[src/rtl/dmem_boot_arbiter.sv]
// dmem_boot_arbiter: owns the data memory port; sequences boot (loader fills memory, CPU held in reset)
// and, once running, arbitrates each cycle between the CPU and the external port with starvation protection.
module dmem_boot_arbiter #(
   parameter int AW             = 32,
   parameter int DW             = 32,
   parameter int RELEASE_CYCLES = 4,
   parameter int STARVE_LIMIT   = 8
) (
   input  logic          i_clk,
   input  logic          i_rst_n,
   input  logic          i_ext_req,
   input  logic          i_ext_we,
   input  logic [AW-1:0] i_ext_addr,
   input  logic [DW-1:0] i_ext_wdata,
   input  logic          i_ext_done,
   output logic          o_ext_gnt,
   output logic [DW-1:0] o_ext_rdata,
   input  logic          i_cpu_en,
   input  logic          i_cpu_we,
   input  logic [AW-1:0] i_cpu_addr,
   input  logic [DW-1:0] i_cpu_wdata,
   input  logic [2:0]    i_cpu_funct3,
   output logic [DW-1:0] o_cpu_rdata,
   output logic          o_cpu_stall,
   output logic          o_cpu_rst_n,
   output logic          o_mem_we,
   output logic [AW-1:0] o_mem_addr,
   output logic [DW-1:0] o_mem_wdata,
   output logic [2:0]    o_mem_funct3,
   input  logic [DW-1:0] i_mem_rdata,
   output logic [15:0]   o_boot_words,
   output logic [1:0]    o_state
);
   localparam int WW = $clog2(STARVE_LIMIT + 1);
   localparam int RW = (RELEASE_CYCLES > 1) ? $clog2(RELEASE_CYCLES) : 1;

   typedef enum logic [1:0] {
      S_BOOT  = 2'b00,
      S_DRAIN = 2'b01,
      S_RUN   = 2'b10
   } state_t;

   state_t        r_state, w_state_nxt;
   logic [RW-1:0] r_rel_cnt, w_rel_cnt_nxt;
   logic [WW-1:0] r_wait_cnt, w_wait_cnt_nxt;
   logic [15:0]   r_boot_words;
   logic          r_cpu_rst_n;
   logic          w_run, w_starve, w_ext_own;

   // Outside RUN the external port owns memory unconditionally.
   always_comb begin
      w_run        = (r_state == S_RUN);
      w_starve     = i_ext_req && (r_wait_cnt == WW'(STARVE_LIMIT));
      o_ext_gnt    = w_run ? (i_ext_req && (!i_cpu_en || w_starve)) : i_ext_req;
      o_cpu_stall  = w_run && i_cpu_en && o_ext_gnt;
      w_ext_own    = !w_run || o_ext_gnt;
      o_mem_we     = w_ext_own ? (i_ext_req && i_ext_we) : (i_cpu_en && i_cpu_we);
      o_mem_addr   = w_ext_own ? i_ext_addr : i_cpu_addr;
      o_mem_wdata  = w_ext_own ? i_ext_wdata : i_cpu_wdata;
      o_mem_funct3 = w_ext_own ? 3'b010 : i_cpu_funct3;
      o_ext_rdata  = i_mem_rdata;
      o_cpu_rdata  = i_mem_rdata;
      o_cpu_rst_n  = r_cpu_rst_n;
      o_boot_words = r_boot_words;
      o_state      = r_state;
   end

   always_comb begin
      w_state_nxt   = r_state;
      w_rel_cnt_nxt = r_rel_cnt;
      unique case (r_state)
         S_BOOT: begin
            if (i_ext_done) begin
               w_state_nxt   = S_DRAIN;
               w_rel_cnt_nxt = RW'(RELEASE_CYCLES - 1);
            end
         end
         S_DRAIN: begin
            if (r_rel_cnt == '0) w_state_nxt = S_RUN;
            else w_rel_cnt_nxt = r_rel_cnt - 1'b1;
         end
         S_RUN:   w_state_nxt = S_RUN;
         default: w_state_nxt = S_BOOT;
      endcase
      w_wait_cnt_nxt = (!w_run || !i_ext_req || o_ext_gnt) ? '0 :
                       (r_wait_cnt == WW'(STARVE_LIMIT)) ? r_wait_cnt : r_wait_cnt + 1'b1;
   end

   // cpu_rst_n is registered from the next state so it rises glitch-free on the RUN entry edge.
   always_ff @(posedge i_clk or negedge i_rst_n) begin
      if (!i_rst_n) begin
         r_state      <= S_BOOT;
         r_rel_cnt    <= '0;
         r_wait_cnt   <= '0;
         r_boot_words <= '0;
         r_cpu_rst_n  <= 1'b0;
      end else begin
         r_state      <= w_state_nxt;
         r_rel_cnt    <= w_rel_cnt_nxt;
         r_wait_cnt   <= w_wait_cnt_nxt;
         r_cpu_rst_n  <= (w_state_nxt == S_RUN);
         if (r_state == S_BOOT && o_mem_we && r_boot_words != 16'hFFFF)
            r_boot_words <= r_boot_words + 16'd1;
      end
   end
endmodule

[config.mk]
export PLATFORM = asap7
export DESIGN_NAME = dmem_boot_arbiter
export DESIGN_NICKNAME = d
export VERILOG_FILES = /design/src/rtl/dmem_boot_arbiter.sv
export SDC_FILE = /design/constraint.sdc
export NUM_CORES = 1
export LEC_CHECK = 0
export BUFFER_PORTS_ARGS = -buffer_cell BUFx2_ASAP7_75t_R
export CAP_MARGIN = 25
export CORE_MARGIN = 1.2
export CORE_UTILIZATION = 40
export CORNER = TC
export CTS_BUF_LIST = BUFx4_ASAP7_75t_R BUFx8_ASAP7_75t_R BUFx16f_ASAP7_75t_R
export DETAILED_ROUTE_END_ITERATION = 6
export GPL_ROUTABILITY_DRIVEN = 0
export PLACE_DENSITY_LB_ADDON = 0.3
export SETUP_SLACK_MARGIN = 30.0
export SYNTH_ARGS = -nofsm -noshare
export SYNTH_HDL_FRONTEND = slang
export SYNTH_SLANG_ARGS = --single-unit
export TNS_END_PERCENT = 20
[constraint.sdc]
# times in ps, capacitances in fF
create_clock -name i_clk -period 560 [get_ports i_clk]
set_input_delay 28 -clock i_clk [delete_from_list [all_inputs] [get_ports i_clk]]
set_output_delay 28 -clock i_clk [all_outputs]
set_load 1 [all_outputs]
# After elaboration in Yosys (flattened, before gate mapping)
# Cells that the tools add are included.
# totals
word_cells	48
register_bits	25
# classes
add_sub_neg	3
mux	13
eq_ne	8
n_reduce_logical	19
# ops
operator	count
2-to-1 mux 32 bit	2
adder 16 x 1 -> 16 bit (second input constant)	1
inequality test 16 bit (second input constant)	1
logical AND 1 bit	8
2-to-1 mux 2 bit	4
2-to-1 mux 4 bit	2
one-hot mux 2 bit (3 select lines)	1
adder 4 x 1 -> 4 bit (second input constant)	1
== test 2 bit (second input constant)	2
== test 4 bit (second input constant)	1
logical NOT 2 bit	2
logical OR 1 bit	4
inequality test 2 bit (second input constant)	2
one-hot mux 2 bit (2 select lines)	1
logical NOT 1 bit	3
2-to-1 mux 3 bit	1
AND reduction 3 bit	1
== test 2 x 1 -> 1 bit (second input constant)	1
2-to-1 mux 1 bit	2
inequality test 2 x 1 -> 1 bit (second input constant)	1
nonzero test 2 bit	1
subtractor 2 x 1 -> 2 bit (second input constant)	1

# Longest topological paths before layout
# Gate-level depths: netlist of the first run.
# depth
word_depth	9
ltp_mapped	7
mapped_depth_nobuf	5

# Least setup slack after synthesis of the first run
# Ideal clock, no wire load.
# synth_timing
kind	register -> register
startpoint	reg r_boot_words[1], in the netlist o_boot_words[1]
endpoint	reg r_boot_words[13], in the netlist o_boot_words[13]
required_ps	534.8
path_stages_with_launch	7
setup_ps	25.2
t_arrival_ps	264.7
slack_ps	270.0
n_path_buf	1
cell_sequence	DFFASRHQNx1 > OR4x2 > OR3x2 > OAI21x1 > BUFx6f > OR3x1 > XNOR2x1
# synth_via
elab_chain_len	2
word_cells_on_any_way	3
classes_between	add/sub: 1; eq/ne: 1; reduce/logical: 1
# synth_lines
element	line	text
start, declared	46	logic [15:0] r_boot_words;
start signal, assigned	103	r_boot_words <= r_boot_words + 16'd1;
branches (longest 2 deep; another with adder 16 x 1 -> 16 bit)	n/a	
# Several ways; the timed one is not identified.
# A chain may end at the register's enable or synchronous reset.

==> results of run 1 <==
[worst max-delay path by stage]
stage | from | endpoint | slack [ps] | cells past startpoint
after detailed placement | o_cpu_rst_n | o_mem_wdata[27] | 210 | 7
after floorplan | o_boot_words[1] | o_boot_words[13] | 270 | 6
final | o_cpu_rst_n | o_mem_wdata[27] | 133 | 7
after global routing | o_cpu_rst_n | o_mem_wdata[27] | 123 | 7
after global placement | o_cpu_rst_n | o_mem_wdata[27] | 211 | 7
after CTS | o_cpu_rst_n | o_mem_wdata[27] | 146 | 7
[sequential cells by signal, indices dropped and copies added, names as in the netlist]
register      flops
r_wait_cnt        4
r_rel_cnt         2
o_cpu_rst_n       1
o_boot_words     16
o_state           1
[final cells by class]
cell class                 count  area (um^2)
fill                         489         36.7
multi-input combinational    201         19.3
timing repair buffer         234         17.1
sequential                    24         9.10
tap                           68         1.98
inverter                      24         1.08
tie                           24         1.05
clock buffer                   3        0.306
clock inverter                 1       0.0729
[cell usage after synthesis]
cell type / n
XNOR2x1: 6
AND2x2: 5
BUFx2: 78
OR3x1: 7
NOR2x1: 3
AND3x4: 1
AOI21x1: 1
NAND2x1: 5
DFFASRHQNx1: 24
INVx1: 23
OA21x2: 3
AND4x1: 1
OAI21x1: 7
OR2x2: 3
TIEHIx1: 1
BUFx3: 8
OR4x2: 5
OR3x2: 4
AO21x1: 67
XOR2x2: 1
BUFx6f: 1
OR4x1: 1
AO33x2: 1
XNOR2x2: 5
OR5x1: 2
AND3x1: 72
OR2x4: 1
INVx3: 1
[cell families after synthesis]
logic type             Yosys count
AO/OA/AOI/OAI                   79
XOR/XNOR                        12
buffers and inverters          111
flip-flops                      24
other                            1
AND/OR/NAND/NOR                110
[where the power goes]
group / switching (W) / internal (W) / total, W / leakage (nW)
clock network: 0.0000165 / 0.0000105 / 0.0000270 / 0.435
registers: 0.0000113 / 0.0000519 / 0.0000632 / 3.99
logic: 0.0000667 / 0.0000751 / 0.000142 / 37.1
[critical path, cell delays in order (launching register included)]
cell,delay [ps]
DFFASRHQNx1,84
INVx3,24
AND3x4,34
AO21x2,25
BUFx3,63
AND3x1,41
AO21x1,20
BUFx2,21
[through the flow]
stage	worst slack, ps	power [W]	cells	hold WS [ps]
after floorplan	270	0.000160	360	6.84
after global placement	211	0.000204	571	48.0
after detailed placement	210	0.000205	571	48.5
after CTS	146	0.000232	578	0.548
after global routing	123	0.000241	579	14.5
final	133	0.000232	579	14.3
[repair_timing]
item / CTS / global route
setup buffers: 0 / 0
hold buffers: 3 / 1
endpoints found under the hold margin: 26 / 1
setup endpoints to repair: 0 / 0
resized for setup: 0 / 0
[metal layers]
metal	up-vias	GRT usage (%)
M1	1398	-
M2	1881	23.2
M3	391	18.3
M4	156	7.71
M5	64	4.61
M6	0	2.54
M7	-	0
==> impl_results.md, run 1 <==
- Status: completed
- Worst-Skew Late Latency: 55 ps
- GRT Residual Overflow: 0
- Hold Crit Class: primary input to asynchronous set/reset pin
- Yosys warning total: 1
- Leading cell type in the layout, fill and taps excluded: BUFx2
- # DRC: 0
- Area grow syn2layout: 38.7%
- Post-route cell area: 50.0 um^2
- Max layer used: M6
- Most frequent cells in the layout: BUFx2, AND3x1, AO21x1
- Detailed placement HPWL: 1170 um
- Crit Path Category: flop to primary output
- CORE AREA: 86.8 um^2
- Cell taking the most area after synthesis: DFFASRHQNx1
- Vias in the first global route: ~3500
- Adder-Cell Fraction of Synth Area: 0%
- Final worst path period share: about three quarters
- #FFs+latches synth: 24
- XOR/XNOR Fraction of Synth Area: 5.58%
- Worst-Margin Slew: 184 ps
- Cell leakage power: between 40 and 50 nW
- M3 wire length: ~510 um
- CTS clk-pin slew, worst paths: between 20 and 30 ps
- Setup tns final: 0 ps
- Max Fclk: 2340 MHz
- Longest Clk Path Bufs: 2
- Ranking of synthesized cells by area: DFFASRHQNx1, AND3x1, AO21x1
- Final net count: between 600 and 700
- Syn avg cell area: 0.107 um^2
- H-tree levels: 1
- Vias: 3890
- Tot GR Track Use: 11.1%
- Diode count: 0
- Slew headroom: 42.4%
- RSZ-0062 raised after global routing: no
- Drt wl/cell: about 2.4 um
- Synthesized area: 36.1 um^2
- Cells after synthesis: about 340
- Total of max-cap violations: 0
- Root Buffer: BUFx4
- Crit-path max FO: 67
- Final hold violation count: 0
- Largest net degree at the start of global routing: 68
- Count of different cell masters after synthesis: 28
- Largest family of logic cells by synthesized area: simple AND/OR/NAND/NOR gates
- Setup violations, final: 0
- CP required: roughly 530 ps
- DRT Pass-1 Iters: 3
- Worst R2R Setup Slack: approximately 230 ps
- Die area: 142 um^2
- Die width: 11.9 um
- Worst reg2reg path endpoint: o_boot_words[11]
- CP arrival: 399 ps
- Antenna Violating Nets Remaining: 0
- Layout cell share with drive strength beyond 1: 52.6%
- Worst ir drop on vdd: 1.27 mV
- Final number of max-transition violations: 0
- Starting density of the core: 41.6%
- TritonCTS Sinks: 24
- Placed instance area: 49.4 um^2
- Simple-gate portion of the synthesized area: between 20 and 30%
- Compound-Gate Fraction of Synth Area: 20.1%
- Total CTS buffers: 3
- Routed WL: 1420 um
- CTS tree: done
- Setup crit end kind: primary output
- M2 WL: 438 um
- 1st-iter DRT viols: 81
- Die H: approximately 12 um
- Worst R2R Path Depth: 5
- Post-layout min period: 427 ps
- Pwr per Cell Area: 4640 mW/mm^2
- IO Port Bufs: 226
- Crit start category: flop
- DR WL M4: between 200 and 300 um
- Core Rows: 34
- Sequential area share after synthesis: 25.2%
- Clk_skew: around 4 ps
- I/O pins: 323
- Utilization after layout: 57.7%
- First-pass GRT wire length: 1960 um
- Synth top area share: 25.2%
- Vias per std cell: 6.72
- R2R Path Start: o_boot_words[0]
No activity file was read; power rests on OpenSTA's default activity.
==> run 2, diff against run 1 <==
Settings changed: CORE_UTILIZATION 40 to 37.
Clock period 560 ps to 395 ps, I/O delays scaled along.
==> impl_results.md, run 2 (synthesis gave the netlist of run 1 again) <==
- Status: completed
- Worst R2R Setup Slack: about 80 ps
- RSZ-0062 raised after global routing: no
- Routed WL: approximately 1300 um
- Pwr per Cell Area: 6700 mW/mm^2
- TritonCTS Sinks: 24
- Worst ir drop on vdd: 2.27 mV
- Worst-Margin Slew: 111 ps
- CORE AREA: 95.5 um^2
- 1st-iter DRT viols: 80
- M2 WL: approximately 450 um
- Max FFs per register: 16
- Diode count: 0
- Int Power: 0.000214 W
- Starting density of the core: 37.8%
- Flop pwr share: 25.1%
- Total CTS buffers: 3
- Worst reg2reg path endpoint: o_boot_words[14]
- Crit-path max FO: 60
- Root Buffer: BUFx4
- Crit start category: flop
- Setup tns final: 0 ps
- Area grow syn2layout: 44.0%
- Detailed placement HPWL: 1100 um
- Tot GR Track Use: 9.83%
- Vias per std cell: ~6.6
- Core Rows: 36
- Vias in the first global route: 3571
- Switching power of the nets: 0.000134 W
- Die width: ~12 um
- Final hold violation count: 0
- Clk_skew: between 3 and 4 ps
- CP arrival: 342 ps
- I/O pins: about 320
- Die H: 12.3 um
- Largest net degree at the start of global routing: 66
- Tot Pwr: 0.000348 W
- Worst-Skew Late Latency: about 54 ps
- R2R Path Start: o_boot_words[1]
- # DRC: 0
- DRT Pass-1 Iters: 4
- Setup crit end kind: primary output
- Total of max-cap violations: 0
- IO Port Bufs: 226
- Sw Ratio: 38.4%
- Layout cell share with drive strength beyond 1: 53.9%
- GRT Residual Overflow: 0
- Final worst path period share: about nine tenths
- CP required: 375 ps
- Die area: around 150 um^2
- Worst R2R Path Depth: 5
- Antenna Violating Nets Remaining: 0
- Most frequent cells in the layout: BUFx2, AND3x1, AO21x1
- DR WL M4: 280 um
- Slew headroom: 65.3%
- CTS tree: done
- Vias: 3922
- Combinational share of power: about 62%
- First-pass GRT wire length: a little under 2000 um
- Final number of max-transition violations: 0
- Final net count: just under 700
- Max Fclk: 2770 MHz
- Leading cell type in the layout, fill and taps excluded: BUFx2
- Post-layout min period: 361 ps
- CTS clk-pin slew, worst paths: roughly 26 ps
- Setup violations, final: 0
- Clk pwr share: 12.5%
- Cell leakage power: 45.0 nW
- Crit. Startpoint: r_wait_cnt[0]
- H-tree levels: 1
- Crit Path Category: flop to primary output
- M3 wire length: 477 um
- Longest Clk Path Bufs: 2
- Drt wl/cell: 2.26 um
- Hold Crit Class: primary input to asynchronous set/reset pin
[run 2: cell type report]
cell class	instances	area [um^2]
fill	590	43.6
multi-input combinational	201	19.4
tie	24	1.05
tap	72	2.10
sequential	24	9.10
inverter	24	1.08
clock buffer	4	0.481
timing repair buffer	248	18.7
[run 2: timing repair]
action	CTS	global route
gates resized for setup	3	4
endpoints found under the hold margin	26	0
setup endpoints to repair	65	52
pin swaps	0	3
hold buffers	4	0
setup buffers	4	10
cloned	0	1
[run 2: per-stage QoR]
step           utilization [%]  setup WS [ps]  cells  area [um^2]  hold WS [ps]
2_1_floorplan                -            105    360         37.1         -1.41
3_3_place_gp              51.9           73.7    574         49.6          39.5
3_5_place_dp              51.9           70.8    574         49.6          39.5
4_1_cts                   53.2           33.0    586         50.8          5.40
5_1_grt                   54.4           30.2    597         51.9          5.05
6_report                  54.4           33.6    597         51.9          4.18
[run 2: power groups by stage]
| stage | registers (W) | clock network (W) | logic (W) |
|---|---|---|---|
| detailed placement | 0.0000906 | 0 | 0.000201 |
| global route | 0.0000885 | 0.0000458 | 0.000229 |
| floorplan | 0.0000884 | 0 | 0.000139 |
| CTS | 0.0000878 | 0.0000440 | 0.000206 |
| finish | 0.0000875 | 0.0000435 | 0.000217 |
| global placement | 0.0000901 | 0 | 0.000200 |
[run 2: how the worst max path moves through the flow]
stage / endpoint / cells after the start
after floorplan: o_boot_words[13] / 6
after global placement: o_mem_wdata[1] / 7
after detailed placement: o_mem_wdata[1] / 7
after CTS: o_mem_wdata[1] / 6
after global routing: o_mem_wdata[1] / 6
final: o_mem_wdata[1] / 7
[run 2: worst max-delay path, cell delays in order, from the launching register on]
cell	delay (ps)
DFFASRHQNx1	65
INVx1	11
OR3x1	41
AO21x2	41
BUFx12f	27
AND3x1	33
AO21x1	25
BUFx2	22
[run 2: metal layers]
layer  track usage, %  share of wire [%]
M7                  0                  0
M6               2.34                2.2
M5               3.28                7.9
M4               8.02                 21
M3               14.8                 35
M2               21.8                 33
==> run 3, diff against run 2 <==
--- a/config.mk
+++ b/config.mk
@@ -17,2 +17,3 @@
 export SETUP_SLACK_MARGIN = 30.0
+export SKIP_CTS_REPAIR_TIMING = 1
 export SYNTH_ARGS = -nofsm -noshare
--- a/constraint.sdc
+++ b/constraint.sdc
@@ -4,2 +4,2 @@
 set_output_delay 19.75 -clock i_clk [all_outputs]
-set_load 1 [all_outputs]
+set_load 2 [all_outputs]
==> impl_results.md, run 3 (synthesis gave the netlist of run 1 again) <==
- DRT Pass-1 Iters: 3
- Clk_skew: just over 3 ps
- Worst ir drop on vdd: 2.25 mV
- Worst-Skew Late Latency: approximately 54 ps
- 1st-iter DRT viols: 85
- Routed WL: 1350 um
- Diode count: 0
- Vias per std cell: 6.65
- Sw Ratio: 42.2%
- Setup WS pre-CTS: 69.6 ps
- Slew headroom: 65.8%
- Layout cell share with drive strength beyond 1: a little over half
- Starting density of the core: 37.8%
- H-tree levels: 1
- Utilization after layout: 54.5%
- # DRC: 0
- CP arrival: 344 ps
- I/O pins: 323
- Longest Clk Path Bufs: 2
- Final net count: 694
- Int Power: about 0.00021 W
- Combinational share of power: 64.9%
- Setup crit end kind: primary output
- Switching power of the nets: 0.000152 W
- Status: completed
- CP required: 375 ps
- Hold Crit Class: primary input to flop
- CORE AREA: 95.5 um^2
- Crit start category: flop
- Core Rows: 36
- Clk pwr share: 10.4%
- Total of max-cap violations: 0
- Die area: 151 um^2
- Root Buffer: BUFx4
- IO Port Bufs: between 200 and 250
- Detailed placement HPWL: 1090 um
- Area grow syn2layout: 44.2%
- Vias in the first global route: 3560
- CTS tree: done
- RSZ-0062 raised after global routing: yes
- Cell leakage power: roughly 45 nW
- Drt wl/cell: 2.27 um
- GRT Residual Overflow: 0
- Largest net degree at the start of global routing: 66
- Most frequent cells in the layout: BUFx2, AND3x1, AO21x1
- CTS clk-pin slew, worst paths: 26 ps
- Final setup margin: 31.1 ps
- Leading cell type in the layout, fill and taps excluded: BUFx2
- Die H: 12.3 um
- Pwr per Cell Area: 6920 mW/mm^2
- Crit-path max FO: 6
- Vias: around 4000
- First-pass GRT wire length: 1920 um
- Die width: roughly 12 um
- Post-layout min period: between 300 and 400 ps
- Worst-Margin Slew: 110 ps
- Final number of max-transition violations: 0
- Tot GR Track Use: 9.90%
- Final worst path period share: 92.1%
- Flop pwr share: 24.7%
- Setup violations, final: 0
- Setup tns final: 0 ps
- Max FFs per register: 16
- Total CTS buffers: 3
- Max Fclk: 2750 MHz
- Final hold violation count: 0
- Crit Path Category: flop to primary output
- Antenna Violating Nets Remaining: 0
- TritonCTS Sinks: 24
run 3: cell count changes in the layout (fill, tap and decap cells not counted), moves of 2 or more:
cell / change
BUFx3: -2
BUFx2: -2
BUFx6f: +2
BUFx16f: +2
run 3: final timing paths:
path                                  startpoint               end  slack [ps]  depth (start not counted)
min in group asynchronous                i_rst_n  o_boot_words[15]           6                          3
worst max register to register   o_boot_words[1]  o_boot_words[14]          72                          5
max in group asynchronous                i_rst_n      r_rel_cnt[0]         361                          3
worst min register to register  o_boot_words[15]  o_boot_words[15]          61                          1
worst max-delay path               r_wait_cnt[0]   o_mem_wdata[28]          31                          9
worst min-delay path                  i_ext_done        o_state[0]           5                          4
run 3: routing by layer:
| metal | up-vias | global-route usage (%) | wire [um] |
|---|---|---|---|
| M3 | 402 | 14.2 | 463 |
| M2 | 1924 | 23.7 | 459 |
| M6 | 0 | 2.34 | 30 |
| M1 | 1426 | - | - |
| M4 | 149 | 6.51 | 278 |
| M7 | - | 0 | 0 |
| M5 | 54 | 4.04 | 119 |
run 3: worst max-delay path, cell delays in order (launching register included):
cell and delay, ps:
DFFASRHQNx1 76, INVx1 14, OR3x1 40, AO21x2 43
BUFx3 27, BUFx6f 17, BUFx6f 16, AND3x1 14
AO21x1 22, BUFx3 20
run 3: area by class of cell:
cell class                 count  area [um^2]
clock buffer                   3        0.306
clock inverter                 1       0.0729
fill                         557         43.5
inverter                      24         1.08
multi-input combinational    201         19.4
sequential                    24         9.10
tap                           72         2.10
tie                           24         1.05
timing repair buffer         246         18.9
run 3: per-stage QoR:
step           total power (W)  cell area, um^2  instances  hold WS, ps
2_1_floorplan         0.000248             37.1        360        -1.41
3_3_place_gp          0.000307             49.6        575         39.6
3_5_place_dp          0.000309             49.6        575         39.6
4_1_cts               0.000346             50.0        579        -21.2
5_1_grt               0.000375             52.0        595         5.40
6_report              0.000360             52.0        595         4.86
run 3: power by group through the flow:
| stage | sequential, W | combinational (W) | clock [W] |
|---|---|---|---|
| after CTS | 0.0000891 | 0.000219 | 0.0000376 |
| after detailed placement | 0.0000909 | 0.000218 | 0 |
| after floorplan | 0.0000884 | 0.000159 | 0 |
| final | 0.0000887 | 0.000234 | 0.0000376 |
| after global placement | 0.0000901 | 0.000217 | 0 |
| after global routing | 0.0000897 | 0.000245 | 0.0000396 |
